File: src/rtl/nibble_packer_pkg.sv
// -----------------------------------------------------------------------------
// nibble_packer_pkg
// Shared widths and types for the nibble packer.
//   NIBBLE_W         : width of one incoming nibble
//   NIBBLES_PER_WORD : nibbles packed into one output word
//   WORD_W           : packed word width
//   CNT_W            : width of a nibble count that must reach NIBBLES_PER_WORD
// word_info_t bundles a word with its valid-nibble count and largest nibble so
// the assembly register and the output register share one shape.
// -----------------------------------------------------------------------------
package nibble_packer_pkg;

    localparam int NIBBLE_W         = 4;
    localparam int NIBBLES_PER_WORD = 8;
    localparam int WORD_W           = NIBBLE_W * NIBBLES_PER_WORD;
    localparam int CNT_W            = $clog2(NIBBLES_PER_WORD + 1);

    typedef logic [NIBBLE_W-1:0] nibble_t;
    typedef logic [WORD_W-1:0]   word_t;
    typedef logic [CNT_W-1:0]    cnt_t;

    typedef struct packed {
        word_t   data;
        cnt_t    count;
        nibble_t max;
    } word_info_t;

endpackage

File: src/rtl/nibble_packer.sv
// -----------------------------------------------------------------------------
// nibble_packer
// Packs a stream of nibbles into words, nibble k of a word landing at bits
// [4k+3:4k]. A word is emitted when full, or early (zero-padded) on FLUSH.
// Each emitted word carries the number of valid nibbles and the largest one.
//
// Ports
//   CLK          in   clock, all state on the rising edge
//   RESET        in   synchronous, active-high reset
//   NIBBLE_IN    in   incoming nibble
//   NIBBLE_VALID in   NIBBLE_IN is valid this cycle
//   NIBBLE_READY out  packer accepts a nibble this cycle (from state only)
//   FLUSH        in   emit the partial word, zero-padded
//   DATA_OUT     out  packed word
//   DATA_COUNT   out  valid nibbles in DATA_OUT (1..8)
//   DATA_MAX     out  largest valid nibble in DATA_OUT
//   DATA_VALID   out  DATA_OUT/DATA_COUNT/DATA_MAX are valid
//   DATA_READY   in   consumer accepts the word
// -----------------------------------------------------------------------------
module nibble_packer
    import nibble_packer_pkg::*;
(
    input  logic                CLK,
    input  logic                RESET,
    input  logic [NIBBLE_W-1:0] NIBBLE_IN,
    input  logic                NIBBLE_VALID,
    output logic                NIBBLE_READY,
    input  logic                FLUSH,
    output logic [WORD_W-1:0]   DATA_OUT,
    output logic [CNT_W-1:0]    DATA_COUNT,
    output logic [NIBBLE_W-1:0] DATA_MAX,
    output logic                DATA_VALID,
    input  logic                DATA_READY
);

    word_info_t asm_q,   asm_d;    // word under assembly (or held complete)
    logic       pend_q,  pend_d;   // flushed partial word waiting for output
    word_info_t out_q,   out_d;    // presented word
    logic       valid_q, valid_d;

    word_info_t grown;             // assembly including this cycle's nibble
    logic       accept;
    logic       out_free;
    logic       complete;

    // A held full word shows up as count == NIBBLES_PER_WORD; a held partial
    // word is flagged by pend_q. Either way no more nibbles are taken.
    assign NIBBLE_READY = (asm_q.count < CNT_W'(NIBBLES_PER_WORD)) && !pend_q;

    always_comb begin
        // NOTE: every signal assigned here gets a default first, so no path
        // leaves one unassigned and no latch is inferred.
        accept   = NIBBLE_VALID && NIBBLE_READY;
        out_free = !valid_q || DATA_READY;

        grown = asm_q;
        if (accept) begin
            for (int k = 0; k < NIBBLES_PER_WORD; k++) begin
                if (asm_q.count == CNT_W'(k)) begin
                    grown.data[k*NIBBLE_W +: NIBBLE_W] = NIBBLE_IN;
                end
            end
            grown.count = asm_q.count + CNT_W'(1);
            if (NIBBLE_IN > asm_q.max) begin
                grown.max = NIBBLE_IN;
            end
        end

        // A nibble arriving with FLUSH is part of the flushed word; an empty
        // flush is a no-op. A pending word stays complete until it moves.
        complete = pend_q
                || (grown.count == CNT_W'(NIBBLES_PER_WORD))
                || (FLUSH && (grown.count != '0));

        asm_d   = grown;
        pend_d  = pend_q;
        out_d   = out_q;
        valid_d = valid_q;

        if (complete && out_free) begin
            // Direct load: consume of the old word and load of the new one
            // can share an edge, giving back-to-back words with no bubble.
            out_d   = grown;
            valid_d = 1'b1;
            asm_d   = '0;
            pend_d  = 1'b0;
        end else begin
            if (complete) begin
                pend_d = (grown.count != CNT_W'(NIBBLES_PER_WORD));
            end
            if (valid_q && DATA_READY) begin
                valid_d = 1'b0;
            end
        end
    end

    always_ff @(posedge CLK) begin
        // NOTE: state uses non-blocking assignments so every register samples
        // the pre-edge values, independent of statement order.
        if (RESET) begin
            asm_q   <= '0;
            pend_q  <= 1'b0;
            out_q   <= '0;
            valid_q <= 1'b0;
        end else begin
            asm_q   <= asm_d;
            pend_q  <= pend_d;
            out_q   <= out_d;
            valid_q <= valid_d;
        end
    end

    assign DATA_OUT   = out_q.data;
    assign DATA_COUNT = out_q.count;
    assign DATA_MAX   = out_q.max;
    assign DATA_VALID = valid_q;

endmodule

File: config.mk
export PLATFORM = asap7
export DESIGN_NAME = nibble_packer
export DESIGN_NICKNAME = d
export VERILOG_FILES = /design/src/rtl/nibble_packer_pkg.sv /design/src/rtl/nibble_packer.sv
export SDC_FILE = /design/constraint.sdc
export NUM_CORES = 1
export LEC_CHECK = 0
export ABC_CLOCK_PERIOD_IN_PS = 420
export BUFFER_PORTS_ARGS = -buffer_cell BUFx2_ASAP7_75t_R
export CAP_MARGIN = 20
export CORE_MARGIN = 2
export CORE_UTILIZATION = 53
export CORNER = WC
export DETAILED_ROUTE_END_ITERATION = 6
export GPL_TIMING_DRIVEN = 0
export HOLD_SLACK_MARGIN = 10.0
export PLACE_DENSITY = 0.78
export SLEW_MARGIN = 5
export SYNTH_ARGS = -nofsm -noshare
export SYNTH_HDL_FRONTEND = slang
export SYNTH_SLANG_ARGS = --single-unit
File: constraint.sdc
# times in ps, capacitances in fF
create_clock -name CLK -period 420 [get_ports CLK]
set_input_delay 84 -clock CLK [delete_from_list [all_inputs] [get_ports CLK]]
set_output_delay 84 -clock CLK [all_outputs]
set_load 1 [all_outputs]
File: asap7_excerpts/config.mk
# Excerpt of asap7/config.mk
# A value set with ?= is a default, which the design's own settings replace.
export DONT_USE_CELLS          = *x1p*_ASAP7* *xp*_ASAP7*
export DONT_USE_CELLS          += SDF* ICG*
export IO_PLACER_H             ?= M4
export IO_PLACER_V             ?= M5
export MIN_ROUTING_LAYER       ?= M2
export MIN_CLK_ROUTING_LAYER   ?= M4
export MAX_ROUTING_LAYER       ?= M7
File: asap7_excerpts/tech.lef
# Excerpt of asap7/lef/asap7_tech_1x_201209.lef
LAYER M1
  TYPE ROUTING ;
  DIRECTION VERTICAL ;
  PITCH 0.036 ;
  WIDTH 0.018 ;
END M1
LAYER M2
  TYPE ROUTING ;
  DIRECTION HORIZONTAL ;
  WIDTH 0.018 ;
  PITCH 0.045 0.036 ;
END M2
LAYER M3
  TYPE ROUTING ;
  DIRECTION VERTICAL ;
  PITCH 0.036 ;
  WIDTH 0.018 ;
END M3
LAYER M4
  TYPE ROUTING ;
  DIRECTION HORIZONTAL ;
  PITCH 0.048 ;
  WIDTH 0.024 ;
END M4
LAYER M5
  TYPE ROUTING ;
  DIRECTION VERTICAL ;
  PITCH 0.048 ;
  WIDTH 0.024 ;
END M5
LAYER M6
  TYPE ROUTING ;
  DIRECTION HORIZONTAL ;
  PITCH 0.064 ;
  WIDTH 0.032 ;
END M6
LAYER M7
  TYPE ROUTING ;
  DIRECTION VERTICAL ;
  PITCH 0.064 ;
  WIDTH 0.032 ;
  TYPE ROUTING ;
  DIRECTION VERTICAL ;
END M7
# Excerpt of asap7/lef/asap7sc7p5t_28_R_1x_220121a.lef
SITE asap7sc7p5t
  CLASS CORE ;
  SIZE 0.054 BY 0.270 ;
END asap7sc7p5t
File: asap7_excerpts/setRC.tcl
# Excerpt of asap7/setRC.tcl
# kohm/um and fF/um, for estimates until the routed wires are extracted.
set_layer_rc -layer M2 -resistance 4.62311E-02 -capacitance 1.84542E-01
set_layer_rc -layer M3 -resistance 3.63251E-02 -capacitance 1.53955E-01
set_layer_rc -layer M4 -resistance 2.03083E-02 -capacitance 1.89434E-01
set_layer_rc -layer M5 -resistance 1.93005E-02 -capacitance 1.71593E-01
set_layer_rc -layer M6 -resistance 1.18619E-02 -capacitance 1.76146E-01
set_layer_rc -layer M7 -resistance 1.25311E-02 -capacitance 1.47030E-01
set_wire_rc -signal -resistance 3.23151E-02 -capacitance 1.73323E-01
set_wire_rc -clock -resistance 5.13971E-02 -capacitance 1.44549E-01
File: asap7_excerpts/cells.lib
/* Excerpt of the cell library that the flow read, with its values unchanged. It holds, for a
   selection of cell families, the type with the most instances after synthesis (run 1). It also
   covers part of the worst setup path after layout (run 1). Some of that path's arcs have their
   delay table, in full. Further tables are examples, with their first few index points only. Units
   and nominal conditions, the same in each file, are given once. Everything else is left out. */
/* asap7/lib/NLDM/asap7sc7p5t_INVBUF_RVT_SS_nldm_220122.lib.gz */
library (asap7sc7p5t_INVBUF_RVT_SS_nldm_211120) {
  delay_model : table_lookup;
  capacitive_load_unit (1,ff);
  leakage_power_unit : "1pW";
  time_unit : "1ps";
  voltage_unit : "1V";
  nom_temperature : 100;
  nom_voltage : 0.63;
  operating_conditions (PVT_0P63V_100C) {
    process : 1;
    temperature : 100;
    voltage : 0.63;
  }
  lu_table_template (delay_template_7x7_x1) {
    variable_1 : input_net_transition;
    variable_2 : total_output_net_capacitance;
  }
  cell (BUFx3_ASAP7_75t_R) {
    area : 0.08748;
    leakage_power () {
      value : 2828.85;
    }
    pin (Y) {
      direction : output;
      function : "A";
      max_capacitance : 92.16;
      timing () {
        related_pin : "A";
        timing_sense : positive_unate;
        timing_type : combinational;
        cell_fall (delay_template_7x7_x1) {
          index_1 ("5, 10, 20, 40, 80, 160, 320");
          index_2 ("1.44, 2.88, 5.76, 11.52, 23.04, 46.08, 92.16");
          values ( \
            "24.8193, 28.1881, 33.8516, 43.8214, 62.7618, 100.097, 174.548", \
            "26.432, 29.8185, 35.4588, 45.4512, 64.3912, 101.754, 176.216", \
            "30.0864, 33.4763, 39.1304, 49.1311, 68.0859, 105.434, 179.877", \
            "37.0392, 40.4033, 46.0787, 56.0753, 74.8951, 112.239, 186.67", \
            "47.6339, 51.3206, 57.2445, 67.4644, 86.3942, 123.388, 197.774", \
            "61.529, 65.5229, 72.0153, 82.5057, 101.724, 138.992, 212.794", \
            "79.2514, 83.8899, 91.0093, 102.165, 121.673, 158.937, 233.361" \
          );
        }
      }
    }
    pin (A) {
      direction : input;
      capacitance : 0.587707;
    }
  }
  cell (INVx1_ASAP7_75t_R) {
    area : 0.04374;
    leakage_power () {
      value : 707.158;
    }
    pin (Y) {
      direction : output;
      function : "!A";
      max_capacitance : 46.08;
    }
    pin (A) {
      direction : input;
      capacitance : 0.578766;
    }
  }
}
/* asap7/lib/NLDM/asap7sc7p5t_OA_RVT_SS_nldm_211120.lib.gz */
library (asap7sc7p5t_OA_RVT_SS_nldm_211120) {
  cell (OA211x2_ASAP7_75t_R) {
    area : 0.11664;
    leakage_power () {
      value : 2244.72;
    }
    pin (Y) {
      direction : output;
      function : "(A1 * B * C) + (A2 * B * C)";
      max_capacitance : 92.16;
    }
    pin (A1) {
      direction : input;
      capacitance : 0.452518;
    }
    pin (A2) {
      direction : input;
      capacitance : 0.481403;
    }
    pin (B) {
      direction : input;
      capacitance : 0.364942;
    }
    pin (C) {
      direction : input;
      capacitance : 0.375156;
    }
  }
}
/* asap7/lib/NLDM/asap7sc7p5t_SEQ_RVT_SS_nldm_220123.lib */
library (asap7sc7p5t_SEQ_RVT_SS_nldm_220123) {
  lu_table_template (delay_template_7x7) {
    variable_1 : input_net_transition;
    variable_2 : total_output_net_capacitance;
  }
  power_lut_template (passive_power_template_7x1) {
    variable_1 : input_transition_time;
  }
  cell (DFFHQNx1_ASAP7_75t_R) {
    area : 0.2916;
    leakage_power () {
      value : 3148.24;
    }
    pin (QN) {
      direction : output;
      function : "IQN";
      max_capacitance : 46.08;
      timing () {
        related_pin : "CLK";
        timing_sense : non_unate;
        timing_type : rising_edge;
        cell_fall (delay_template_7x7) {
          index_1 ("5, 10, 20, 40, 80, 160, 320");
          index_2 ("0.72, 1.44, 2.88, 5.76, 11.52, 23.04, 46.08");
          values ( \
            "68.9433, 77.2515, 90.3294, 109.369, 140.568, 197.644, 309.42", \
            "70.7562, 79.0601, 92.1511, 111.196, 142.39, 199.458, 311.233", \
            "74.375, 82.6789, 95.7604, 114.813, 145.952, 203.077, 314.854", \
            "81.2066, 89.5065, 102.591, 121.647, 152.842, 209.916, 321.694", \
            "91.8459, 100.137, 113.216, 132.27, 163.476, 220.554, 332.333", \
            "106.723, 115.02, 128.135, 147.19, 178.431, 235.508, 347.295", \
            "127.73, 135.986, 149.019, 168.13, 199.333, 256.593, 368.331" \
          );
        }
      }
    }
    pin (CLK) {
      direction : input;
      capacitance : 0.446638;
      internal_power () {
        when : "(!D * !QN)";
        fall_power (passive_power_template_7x1) {
          index_1 ("5, 10");
          values ( \
            "0.451302, 0.449199" \
          );
        }
      }
    }
    pin (D) {
      direction : input;
      capacitance : 0.524726;
    }
    ff (IQN,IQNN) {
      clocked_on : "CLK";
      next_state : "!D";
    }
  }
}
/* asap7/lib/NLDM/asap7sc7p5t_SIMPLE_RVT_SS_nldm_211120.lib.gz */
library (asap7sc7p5t_SIMPLE_RVT_SS_nldm_211120) {
  cell (NAND2x1_ASAP7_75t_R) {
    area : 0.08748;
    leakage_power () {
      value : 1019.9;
    }
    pin (Y) {
      direction : output;
      function : "(!A) + (!B)";
      max_capacitance : 46.08;
    }
    pin (A) {
      direction : input;
      capacitance : 0.924899;
    }
    pin (B) {
      direction : input;
      capacitance : 0.924444;
    }
  }
}
* Word level (Yosys, flattened, before mapping)
Cells that the tools add are included.
Widths: inputs -> output; s select.
** Storage, ports and cells
- Register bits :: 82
- Output and inout bits :: 42
- Word-level logic and storage cells :: 46
** Operators by class
- Add/subtract/negate cells :: 1
- Magnitude comparators :: 2
- Equality and inequality tests :: 9
- Mux-type cells :: 12
- Reduce and logical (&&, ||, !) cells :: 14
** Operator list (count)
- $mux 40 :: 1
- $mux 4 :: 9
- $eq 4x3->1 const B :: 4
- $eq 4x2->1 const B :: 2
- $logic_and 1x1->1 :: 5
- $add 4x1->4 const B :: 1
- $eq 4x1->1 const B :: 1
- $eq 4x4->1 const B :: 1
- $gt 4x4->1 :: 1
- $logic_not 4->1 :: 1
- $lt 4x4->1 const B :: 1
- $ne 4x4->1 const B :: 1
- $reduce_bool 4->1 :: 1
- $logic_or 1x1->1 :: 3
- $logic_not 1->1 :: 2
- $mux 1 :: 2
- $reduce_bool 2->1 :: 1
- $reduce_or 2->1 :: 1

* Logic depth before layout (Yosys ltp)
Gate-level depths: netlist (run 1).
- Depth in word-level cells :: 9
- Mapped depth :: 9
- Gate-level depth less buffers :: 5

* Worst setup path before layout (run 1)
OpenSTA, ideal clock, no wires.
- Kind :: reg-to-reg
- Start :: register asm_q[6] (netlist bit)
- End :: register out_q (netlist bit DATA_MAX[0])
- Setup time :: 26.8 ps
- Data arrival time :: 407.1 ps
- Setup slack :: -14.0 ps
- Cell stages (with the launch flop) :: 10
- Period minus slack after synthesis :: 434.0 ps
- Path through :: DFFHQNx1 -> BUFx4f -> AND3x1 -> AO32x1 -> AO32x1 -> BUFx6f -> BUFx3 -> NAND2x1 -> OA211x2 -> BUFx6f
** On the way
- Longest elaborated chain between the ends :: 8
- Elaborated cells on any way between the ends :: 11
- Those cells by class :: add/sub (1); order compare (1); eq/ne (1); mux (1); reduce/logical (7)
** Ends and longest elaborated chain
- start: declaration :: RTL line nibble_packer.sv:36 : word_info_t asm_q, asm_d;
- start signal: assignment :: RTL line nibble_packer.sv:106 : asm_q <= asm_d;
- $lt 4x4->1 :: RTL line nibble_packer.sv:48 : assign NIBBLE_READY = (asm_q.count < CNT_W'(NIBBLES_PER_WORD)) && !pend_q;
- $logic_and 1x1->1 :: RTL line nibble_packer.sv:48
- $logic_and 1x1->1 :: RTL line nibble_packer.sv:53 : accept = NIBBLE_VALID && NIBBLE_READY;
- $mux 40 * :: RTL line nibble_packer.sv:57 : if (accept) begin
- $eq 4x4->1 or $reduce_bool 4->1 (tied branches) :: RTL line nibble_packer.sv:72, nibble_packer.sv:73
- $logic_or 1x1->1 or $logic_and 1x1->1 (tied branches) :: RTL line nibble_packer.sv:72, nibble_packer.sv:73
- $logic_or 1x1->1 :: RTL line nibble_packer.sv:73 : || (FLUSH && (grown.count != '0));
- $logic_and 1x1->1 :: RTL line nibble_packer.sv:80 : if (complete && out_free) begin
- end signal: assignment :: RTL line nibble_packer.sv:108 : out_q <= out_d;
- end: declaration :: RTL line nibble_packer.sv:38 : word_info_t out_q, out_d;
Mark *: on every way between the ends. The rest lies on a longest branch, timed or not.
A chain may end at the register's enable or synchronous reset.

* Final worst setup path (run 1)
- Start :: register asm_q[4] (netlist bit)
- End :: register asm_q[32] (netlist bit)
** On the way
- Longest elaborated chain between the ends :: 9
- Elaborated cells on any way between the ends :: 14
- Those cells by class :: add/sub (1); order compare (1); eq/ne (2); mux (2); reduce/logical (8)
** Ends and longest elaborated chain (RTL line)
- $lt 4x4->1 :: nibble_packer.sv:48
- $logic_and 1x1->1 :: nibble_packer.sv:48
- $logic_and 1x1->1 :: nibble_packer.sv:53
- $mux 40 * :: nibble_packer.sv:57
- $eq 4x4->1 or $reduce_bool 4->1 (tied branches) :: nibble_packer.sv:72, nibble_packer.sv:73
- $logic_or 1x1->1 or $logic_and 1x1->1 (tied branches) :: nibble_packer.sv:72, nibble_packer.sv:73
- $logic_or 1x1->1 :: nibble_packer.sv:73
- $logic_and 1x1->1 :: nibble_packer.sv:80
- $reduce_or 2->1 (no line)
Marks and branches as above.

* Use of the excerpt's cells after synthesis (run 1)
** Instances and area
- DFFHQNx1 :: count 82, area of all instances 23.911 µm²
- NAND2x1 :: count 58, area of all instances 5.074 µm²
- INVx1 :: count 51, area of all instances 2.231 µm²
- OA211x2 :: count 42, area of all instances 4.899 µm²
- BUFx3 :: count 40, area of all instances 3.499 µm²
- other types (21) :: count 161, area of all instances 17.496 µm²
- total :: count 434, area of all instances 57.110 µm²

* Slew, load and delay along the final worst setup path (run 1)
Extracted parasitics: loads include the wires, and delays are computed at the effective capacitance, not at the whole load.
** Start of the path
- Kind :: reg-to-reg
- Clock arrival at the launching flip-flop :: 98.0 ps
** Arc by arc
- DFFHQNx1 :: arc CLK -> QN, edges rise -> fall, wire delay to the input 0.0 ps, input transition 58.3 ps, fanout 1, output load 0.65 fF, arc delay 85.2 ps, output arrival 183.2 ps
- BUFx3 :: arc A -> Y, edges fall -> fall, wire delay to the input 0.0 ps, input transition 29.0 ps, fanout 2, output load 2.79 fF, arc delay 36.2 ps, output arrival 219.4 ps
- AND3x4 :: arc C -> Y, edges fall -> fall, wire delay to the input 0.4 ps, input transition 17.3 ps, fanout 2, output load 1.66 fF, arc delay 43.1 ps, output arrival 263.0 ps
- AO32x1 :: arc A2 -> Y, edges fall -> fall, wire delay to the input 0.1 ps, input transition 15.5 ps, fanout 2, output load 1.10 fF, arc delay 47.4 ps, output arrival 310.5 ps
- AO32x1 :: arc A3 -> Y, edges fall -> fall, wire delay to the input 0.1 ps, input transition 22.6 ps, fanout 1, output load 1.32 fF, arc delay 53.5 ps, output arrival 364.0 ps
- BUFx6f :: arc A -> Y, edges fall -> fall, wire delay to the input 0.2 ps, input transition 24.5 ps, fanout 6, output load 10.72 fF, arc delay 38.0 ps, output arrival 402.2 ps
- BUFx12f :: arc A -> Y, edges fall -> fall, wire delay to the input 1.2 ps, input transition 27.1 ps, fanout 6, output load 8.52 fF, arc delay 32.9 ps, output arrival 436.2 ps
- AND2x6 :: arc B -> Y, edges fall -> fall, wire delay to the input 1.1 ps, input transition 16.3 ps, fanout 7, output load 14.93 fF, arc delay 47.5 ps, output arrival 484.9 ps
- BUFx6f :: arc A -> Y, edges fall -> fall, wire delay to the input 1.4 ps, input transition 39.2 ps, fanout 5, output load 5.32 fF, arc delay 38.1 ps, output arrival 524.3 ps
- AND2x4 :: arc A -> Y, edges fall -> fall, wire delay to the input 0.6 ps, input transition 17.2 ps, fanout 1, output load 0.62 fF, arc delay 29.2 ps, output arrival 554.0 ps
** At the end point
- Data arrival time :: 554.1 ps
- Data required time :: 519.8 ps
- Setup slack :: -34.3 ps

==> results by group, run 1 <==
Clocking
  • Clk sinks: 82
  • CTS root buf: BUFx2
  • Clk pin slew, worst setup/hold paths: 58 ps
  • CTS buffer count: 9
  • CTS tree: built
  • Clock Latency Late Sink: 98 ps
  • CTS Buffer Depth: 2
  • H-tree depth: 3

Worst setup path
  • Crit path capture type: flip-flop
  • CP arrival: 554 ps
  • Startpoint Class: flip-flop
  • Crit Path Max Fanout: 7
  • Worst EP required: 520 ps
  • Crit path from: asm_q[4]$_SDFF_PP0_
  • CP Class: reg2reg
  • FF-to-FF Start: asm_q[4]$_SDFF_PP0_

Timing
  • Post-route clock skew: 9.79 ps
  • Pins Over Slew Limit: 0
  • Hold Fails Final Rpt: 0
  • Setup violators final: 72
  • Fmax: 2200 MHz
  • Max_slew headroom: 0.587
  • Worst-Margin Slew: 132 ps
  • Fin crit period: 454 ps
  • Unrepaired setup endpoints after global routing: true
  • Setup ws final: -34.3 ps
  • Hold Worst Slack: 25.3 ps
  • Final worst path period share: 1.08

Synthesis
  • Synth area leaders: DFFHQNx1 (42%), NAND2x1 (8.9%), OA211x2 (8.6%)
  • Yosys warns: 1
  • Ys async rst share: 0
  • Synth area leader: DFFHQNx1
  • Synthesized instance count: 434
  • Register bit total from synthesis: 82
  • Syn nets: 443
  • Seq/Total Area, Yosys: 0.419
  • Yosys top cell area share: 0.419
  • Post-Syn Area: 57.1 sq um
  • Yosys cell types: 26
  • Dominant synthesized flop cell: DFFHQNx1
  • Syn Area/Cell: 0.132 sq um

Status
  • Run status: finished with violations
  • Failing checks: negative setup slack

Floorplanning
  • Die X: 14.4 um
  • Die ar.: 207 sq um
  • Cell Rows: 37
  • Core region area: 103 sq um
  • Die Span Y: 14.4 um
  • # IOs: 51
  • Initial Utilization: 0.554

Cells and area
  • Commonest non-fill, non-tap cell in the layout: BUFx2
  • Area delta synth->final: 17.2%
  • Nets: 522
  • Most frequent cells in the layout: BUFx2 (88), DFFHQNx1 (82), NAND2x1 (58)
  • Finished Layout Cells: 591
  • ANT cells: 0
  • Share of post-route cells with drive strength above 1: 0.509

Power and ir drop
  • Worst VDD drop: 2700 uV
  • Clk pwr share: 0.224
  • Gate power share: 0.280
  • P_int: 0.308 mW
  • Switch Pwr: 0.116 mW
  • Sw frac: 0.273
  • P_leak: 996 nW
  • Reg power frac: 0.496
  • Power Density: 6340 nW/um^2

Detailed routing
  • DR vias/cell: 6.15
  • Antenna viol nets, final: 0
  • # DRC: 0
  • WL M4: 92 um
  • Vias: 3634
  • WL M2: 441 um
  • DR pass1 iterations: 4
  • WL M3: 480 um
  • DRT iter0 DRCs: 71
  • Routed len/inst: 1.77 um
  • Post-Route WL: 1050 um

Global routing
  • Grt ovf: 0
  • Pin count of the biggest net entering global routing: 13
  • Vias in the first global route: 3397
  • Global-route wire length before repair: 1680 um
  • GRT Total Usage: 0.0623

Placed design
  • Port Buf Inserts: 50
  • Post-DP HPWL: 716 um
  • Inst Count DP: 558
  • Gpl congestion: 0.555

Run
  • MaxCap Viol Count: 0

Min path
  • Hold_sp: DATA_READY
  • Min-delay worst type: in2reg
## cells in the mapped netlist, drive strengths merged, types with 2 or more instances
library cell,instances
DFFHQN,82
NAND2,58
AND3,8
OR2,2
OA21,20
INV,51
AND5,2
NOR2,19
AO21,20
OA211,42
AND4,4
OR4,5
AO32,2
BUF,72
AND2,40
OR3,2
## power by group through the flow
| stage | clock network [mW] | registers [mW] | logic, mW |
|---|---|---|---|
| 6_report | 0.0950 | 0.210 | 0.119 |
| 5_1_grt | 0.102 | 0.211 | 0.126 |
| 4_1_cts | 0.0963 | 0.210 | 0.118 |
| 3_5_place_dp | 0 | 0.218 | 0.108 |
| 3_3_place_gp | 0 | 0.218 | 0.107 |
| 2_1_floorplan | 0 | 0.217 | 0.0863 |
## worst max-delay path, cell delays in order (launching register included)
cell and delay [ps]:
DFFHQNx1 85, BUFx3 36, AND3x4 43, AO32x1 47, AO32x1 53, BUFx6f 38
BUFx12f 33, AND2x6 48, BUFx6f 38, AND2x4 29
## cells by family after synthesis
family          after synthesis  synth area share
compound gates               85             0.159
xor+xnor                      2           0.00562
flops                        82             0.419
buf+inv                     123             0.164
simple gates                142             0.253
## area by class of cell
class / instances / area (sq um)
fill: 535 / 36.1
multi-input combinational: 230 / 24.1
sequential: 82 / 23.9
buffer: 72 / 7.65
timing repair buffer: 67 / 5.50
inverter: 51 / 2.23
tap: 74 / 2.16
clock buffer: 14 / 1.28
clock inverter: 1 / 0.0729
## flip-flops by register name, summed over array words and instances (netlist names)
register / flops
asm_q: 40
pend_q: 1
DATA_MAX: 4
DATA_OUT: 32
DATA_COUNT: 4
DATA_VALID: 1
## stage by stage
stage	cell area (sq um)	util	setup TNS [ps]	worst slack, ps	total power [mW]
after floorplan	57.2	-	-452	-11.7	0.304
after CTS	66.6	0.646	-1583	-25.8	0.425
after global placement	63.0	0.612	-1946	-34.4	0.325
after global routing	66.9	0.650	-2488	-39.1	0.439
final	66.9	0.650	-2092	-34.3	0.424
after detailed placement	63.0	0.612	-2034	-36.3	0.327
## per-layer routing
| layer | up-vias | GRT usage | share of wire |
|---|---|---|---|
| M1 | 1508 | - | - |
| M2 | 1920 | 0.142 | 0.42 |
| M3 | 175 | 0.119 | 0.46 |
| M4 | 31 | 0.0214 | 0.088 |
| M5 | 0 | 0.0224 | 0.031 |
| M6 | 0 | 0 | 0 |
| M7 | - | 0 | 0 |
## worst paths after layout
| path | to | slack [ps] | depth (start not counted) |
|---|---|---|---|
| worst max-delay path | asm_q[32]$_SDFF_PP0_ | -34 | 9 |
| worst min-delay path | DATA_VALID$_SDFFE_PP0P_ | 25 | 3 |
| worst max register to register | asm_q[32]$_SDFF_PP0_ | -34 | 9 |
| worst min register to register | DATA_VALID$_SDFFE_PP0P_ | 109 | 2 |
## repair_timing
item | CTS | global route
setup endpoints to repair | 76 | 72
hold buffers | 1 | 1
hold endpoints to repair | 1 | 1
gates cloned | 5 | 0
setup buffers | 10 | 1
pin swaps | 9 | 2
gates resized for setup | 20 | 2
Note: power is estimated with default switching activity, not from simulation.
==> inputs of run 2 (changes only) <==
--- a/config.mk
+++ b/config.mk
@@ -8,13 +8,15 @@
 export ABC_CLOCK_PERIOD_IN_PS = 420
 export BUFFER_PORTS_ARGS = -buffer_cell BUFx2_ASAP7_75t_R
 export CAP_MARGIN = 20
+export CELL_PAD_IN_SITES_DETAIL_PLACEMENT = 2
+export CELL_PAD_IN_SITES_GLOBAL_PLACEMENT = 2
 export CORE_MARGIN = 2
-export CORE_UTILIZATION = 53
+export CORE_UTILIZATION = 35
 export CORNER = WC
 export DETAILED_ROUTE_END_ITERATION = 6
 export GPL_TIMING_DRIVEN = 0
 export HOLD_SLACK_MARGIN = 10.0
-export PLACE_DENSITY = 0.78
+export PLACE_DENSITY_LB_ADDON = 0.1
 export SLEW_MARGIN = 5
 export SYNTH_ARGS = -nofsm -noshare
 export SYNTH_HDL_FRONTEND = slang
==> run 2 against run 1 <==
The flow still finishes with violations (negative setup slack). Largest power group unchanged. Register-to-register slack improved by 14 ps. Clock power increased by 4.1%. Non-clock buffer count decreased by 2. Critical endpoint is now asm_q[23]$_SDFF_PP0_. Sequential share of layout area decreased by 0.49 points. Utilization decreased by 22 points. Sequential power about the same. First-iteration DRC count decreased by 2.8%. Hold slack improved by 2.4 ps.
==> results by group, run 2 (synthesis gave the netlist of run 1 again) <==
Status
  • Run status: finished with violations
  • Failing checks: negative setup slack

Floorplanning
  • Core region area: 158 sq um (+53%)
  • Die Span Y: 16.8 um (+17%)
  • # IOs: 51 (unchanged)
  • Die X: 16.8 um (+17%)
  • Initial Utilization: 0.362 (-0.192)
  • Die ar.: 281 sq um (+36%)
  • Cell Rows: 46 (+24%)

Cells and area
  • Max FFs per register: 40 (unchanged)
  • Most frequent cells in the layout: DFFHQNx1 (82), BUFx2 (80), NAND2x1 (58)
  • Area delta synth->final: 18.8%
  • Reg with most FFs: asm_q
  • Fillers: 982 (+84%)
  • Commonest non-fill, non-tap cell in the layout: DFFHQNx1
  • Share of post-route cells with drive strength above 1: 0.507 (-0.00191)
  • ANT cells: 0 (unchanged)
  • Nets: 520 (-0.38%)

Worst setup path
  • Crit path capture type: flip-flop
  • Crit path max-delay family: buffers and inverters
  • CP arrival: 532 ps (-22 ps)
  • Startpoint Class: flip-flop
  • CP Class: reg2reg
  • Worst EP required: 512 ps (-8 ps)
  • R2R setup slack: -21 ps (+14 ps)
  • Max stage delay on crit path: 91 ps (+6 ps)
  • CP most frequent cell: BUFx12f
  • CP bufs+invs: 4 (unchanged)
  • Worst path cell trace: BUFx2 > OR4x1 > AO32x1 > BUFx6f > BUFx12f > AND2x6 > BUFx12f > AND2x4
  • Slowest stage cell on the critical path: DFFHQNx1
  • Crit Path Max Fanout: 6 (-1)

Clocking
  • CTS Buffer Depth: 2 (unchanged)
  • Clk sinks: 82 (unchanged)
  • H-tree depth: 3 (unchanged)
  • CTS buffer count: 9 (unchanged)
  • Clock Latency Late Sink: 93 ps (-5 ps)
  • CTS tree: built
  • Clk pin slew, worst setup/hold paths: 35 ps (-23 ps)
  • CTS root buf: BUFx4

Power and ir drop
  • Worst VDD drop: 1460 uV (-46%)
  • P_leak: 1010 nW (+1.9%)
  • P_int: 0.313 mW (+1.7%)
  • Switch Pwr: 0.117 mW (+1.1%)
  • Clk pwr share: 0.230 (+0.006)
  • Reg power frac: 0.491 (-0.005)
  • Sw frac: 0.271 (-0.00111)
  • Gate power share: 0.280 (about the same)
  • Tot Pwr: 0.431 mW (+1.5%)
  • Power Density: 6350 nW/um^2 (+0.12%)

Timing
  • Worst-Margin Slew: 131 ps (-0.972 ps)
  • Final worst path period share: 1.05 (-0.0325)
  • Fmax: 2270 MHz (+3.1%)
  • Unrepaired setup endpoints after global routing: true
  • Pins Over Slew Limit: 0 (unchanged)
  • Hold Fails Final Rpt: 0 (unchanged)
  • Max_slew headroom: 0.590 (+0.00304)
  • Post-route clock skew: 6.12 ps (-3.67 ps)
  • Setup violators final: 69 (-4.2%)
  • Post-route setup TNS: -1118 ps (+975 ps)
  • Setup ws final: -20.7 ps (+13.7 ps)
  • Fin crit period: 441 ps (-13.7 ps)
  • Hold Worst Slack: 27.7 ps (+2.36 ps)

Placed design
  • DP Worst Slack: -43.9 ps (-7.54 ps)
  • Port Buf Inserts: 50 (unchanged)
  • Gpl congestion: 0.529 (-4.6%)
  • Post-DP HPWL: 836 um (+17%)

Detailed routing
  • DRT iter0 DRCs: 69 (-2.8%)
  • Post-Route WL: 1230 um (+18%)
  • Routed len/inst: 2.03 um (+15%)
  • DR pass1 iterations: 4 (unchanged)
  • Antenna viol nets, final: 0 (unchanged)
  • DR vias/cell: 5.95 (-3.3%)
  • Vias: 3609 (-0.69%)
  • # DRC: 0 (unchanged)

Global routing
  • GRT Total Usage: 0.0539 (-0.00842)
  • Grt ovf: 0 (unchanged)
  • Global-route wire length before repair: 1920 um (+14%)
  • Pin count of the biggest net entering global routing: 12 (-1)
  • Vias in the first global route: 3738 (+10%)

Run
  • MaxCap Viol Count: 0 (unchanged)

Min path
  • Min-delay worst type: in2reg
-- run 2: cell count changes in the layout (fill, tap and decap cells not counted) --
cell | before | now
BUFx4 | 0 | 9
AND2x4 | 29 | 33
BUFx12f | 8 | 9
INVx3 | 1 | 0
AND2x2 | 11 | 7
BUFx6f | 12 | 14
BUFx4f | 4 | 1
BUFx2 | 88 | 80
BUFx10 | 1 | 0
BUFx3 | 40 | 39
-- run 2: routing by layer --
metal | up-vias | track usage | wire length, um
M7 | - | 0 | 0
M6 | 0 | 0 | 0
M5 | 0 | 0.0217 | 47
M4 | 43 | 0.0168 | 59
M3 | 100 | 0.111 | 601
M2 | 1962 | 0.112 | 525
M1 | 1504 | - | -
-- run 2: worst paths after layout --
| check | startpoint | depth (start not counted) | end |
|---|---|---|---|
| setup / recovery | asm_q[5]$_SDFF_PP0_ | 8 | asm_q[23]$_SDFF_PP0_ |
| hold / removal | RESET | 3 | DATA_VALID$_SDFFE_PP0P_ |
| setup reg to reg | asm_q[5]$_SDFF_PP0_ | 8 | asm_q[23]$_SDFF_PP0_ |
| hold reg to reg | DATA_VALID$_SDFFE_PP0P_ | 2 | DATA_VALID$_SDFFE_PP0P_ |
-- run 2: cell type report --
cell class	count	area, sq um	area share
Multi-Input combinational cell	230	24.4	0.359
Sequential cell	82	23.9	0.352
Buffer	71	7.68	0.113
Timing Repair Buffer	66	5.64	0.0831
Tap cell	92	2.68	0.0395
Inverter	51	2.23	0.0329
Clock buffer	15	1.36	0.0200
-- run 2: power by group through the flow --
stage / registers, mW / logic [mW] / clock network, mW
final: 0.211 / 0.120 / 0.0989
after detailed placement: 0.219 / 0.110 / 0
after CTS: 0.211 / 0.114 / 0.102
after global routing: 0.212 / 0.128 / 0.108
after floorplan: 0.217 / 0.0863 / 0
after global placement: 0.218 / 0.109 / 0
-- run 2: timing repair --
item                       4_1_cts  5_1_grt
hold endpoints to repair         1        0
hold buffers                     1        0
setup endpoints to repair       76       76
setup buffers                    9        2
pin swaps                       19        1
resized for setup               11       24
cloned                           0        5
-- run 2: tightest hold or removal path: cells and delay by family --
family / cells / cell delay (ps)
buf+inv: 2 / 45
simple gates: 1 / 15
-- run 2: metrics by stage --
step	instance area [sq um]	utilization	cells
6_report	67.9	0.431	607
5_1_grt	67.9	0.431	607
4_1_cts	66.1	0.419	601
3_5_place_dp	63.6	0.403	576
3_3_place_gp	63.6	0.403	576
2_1_floorplan	57.2	-	434
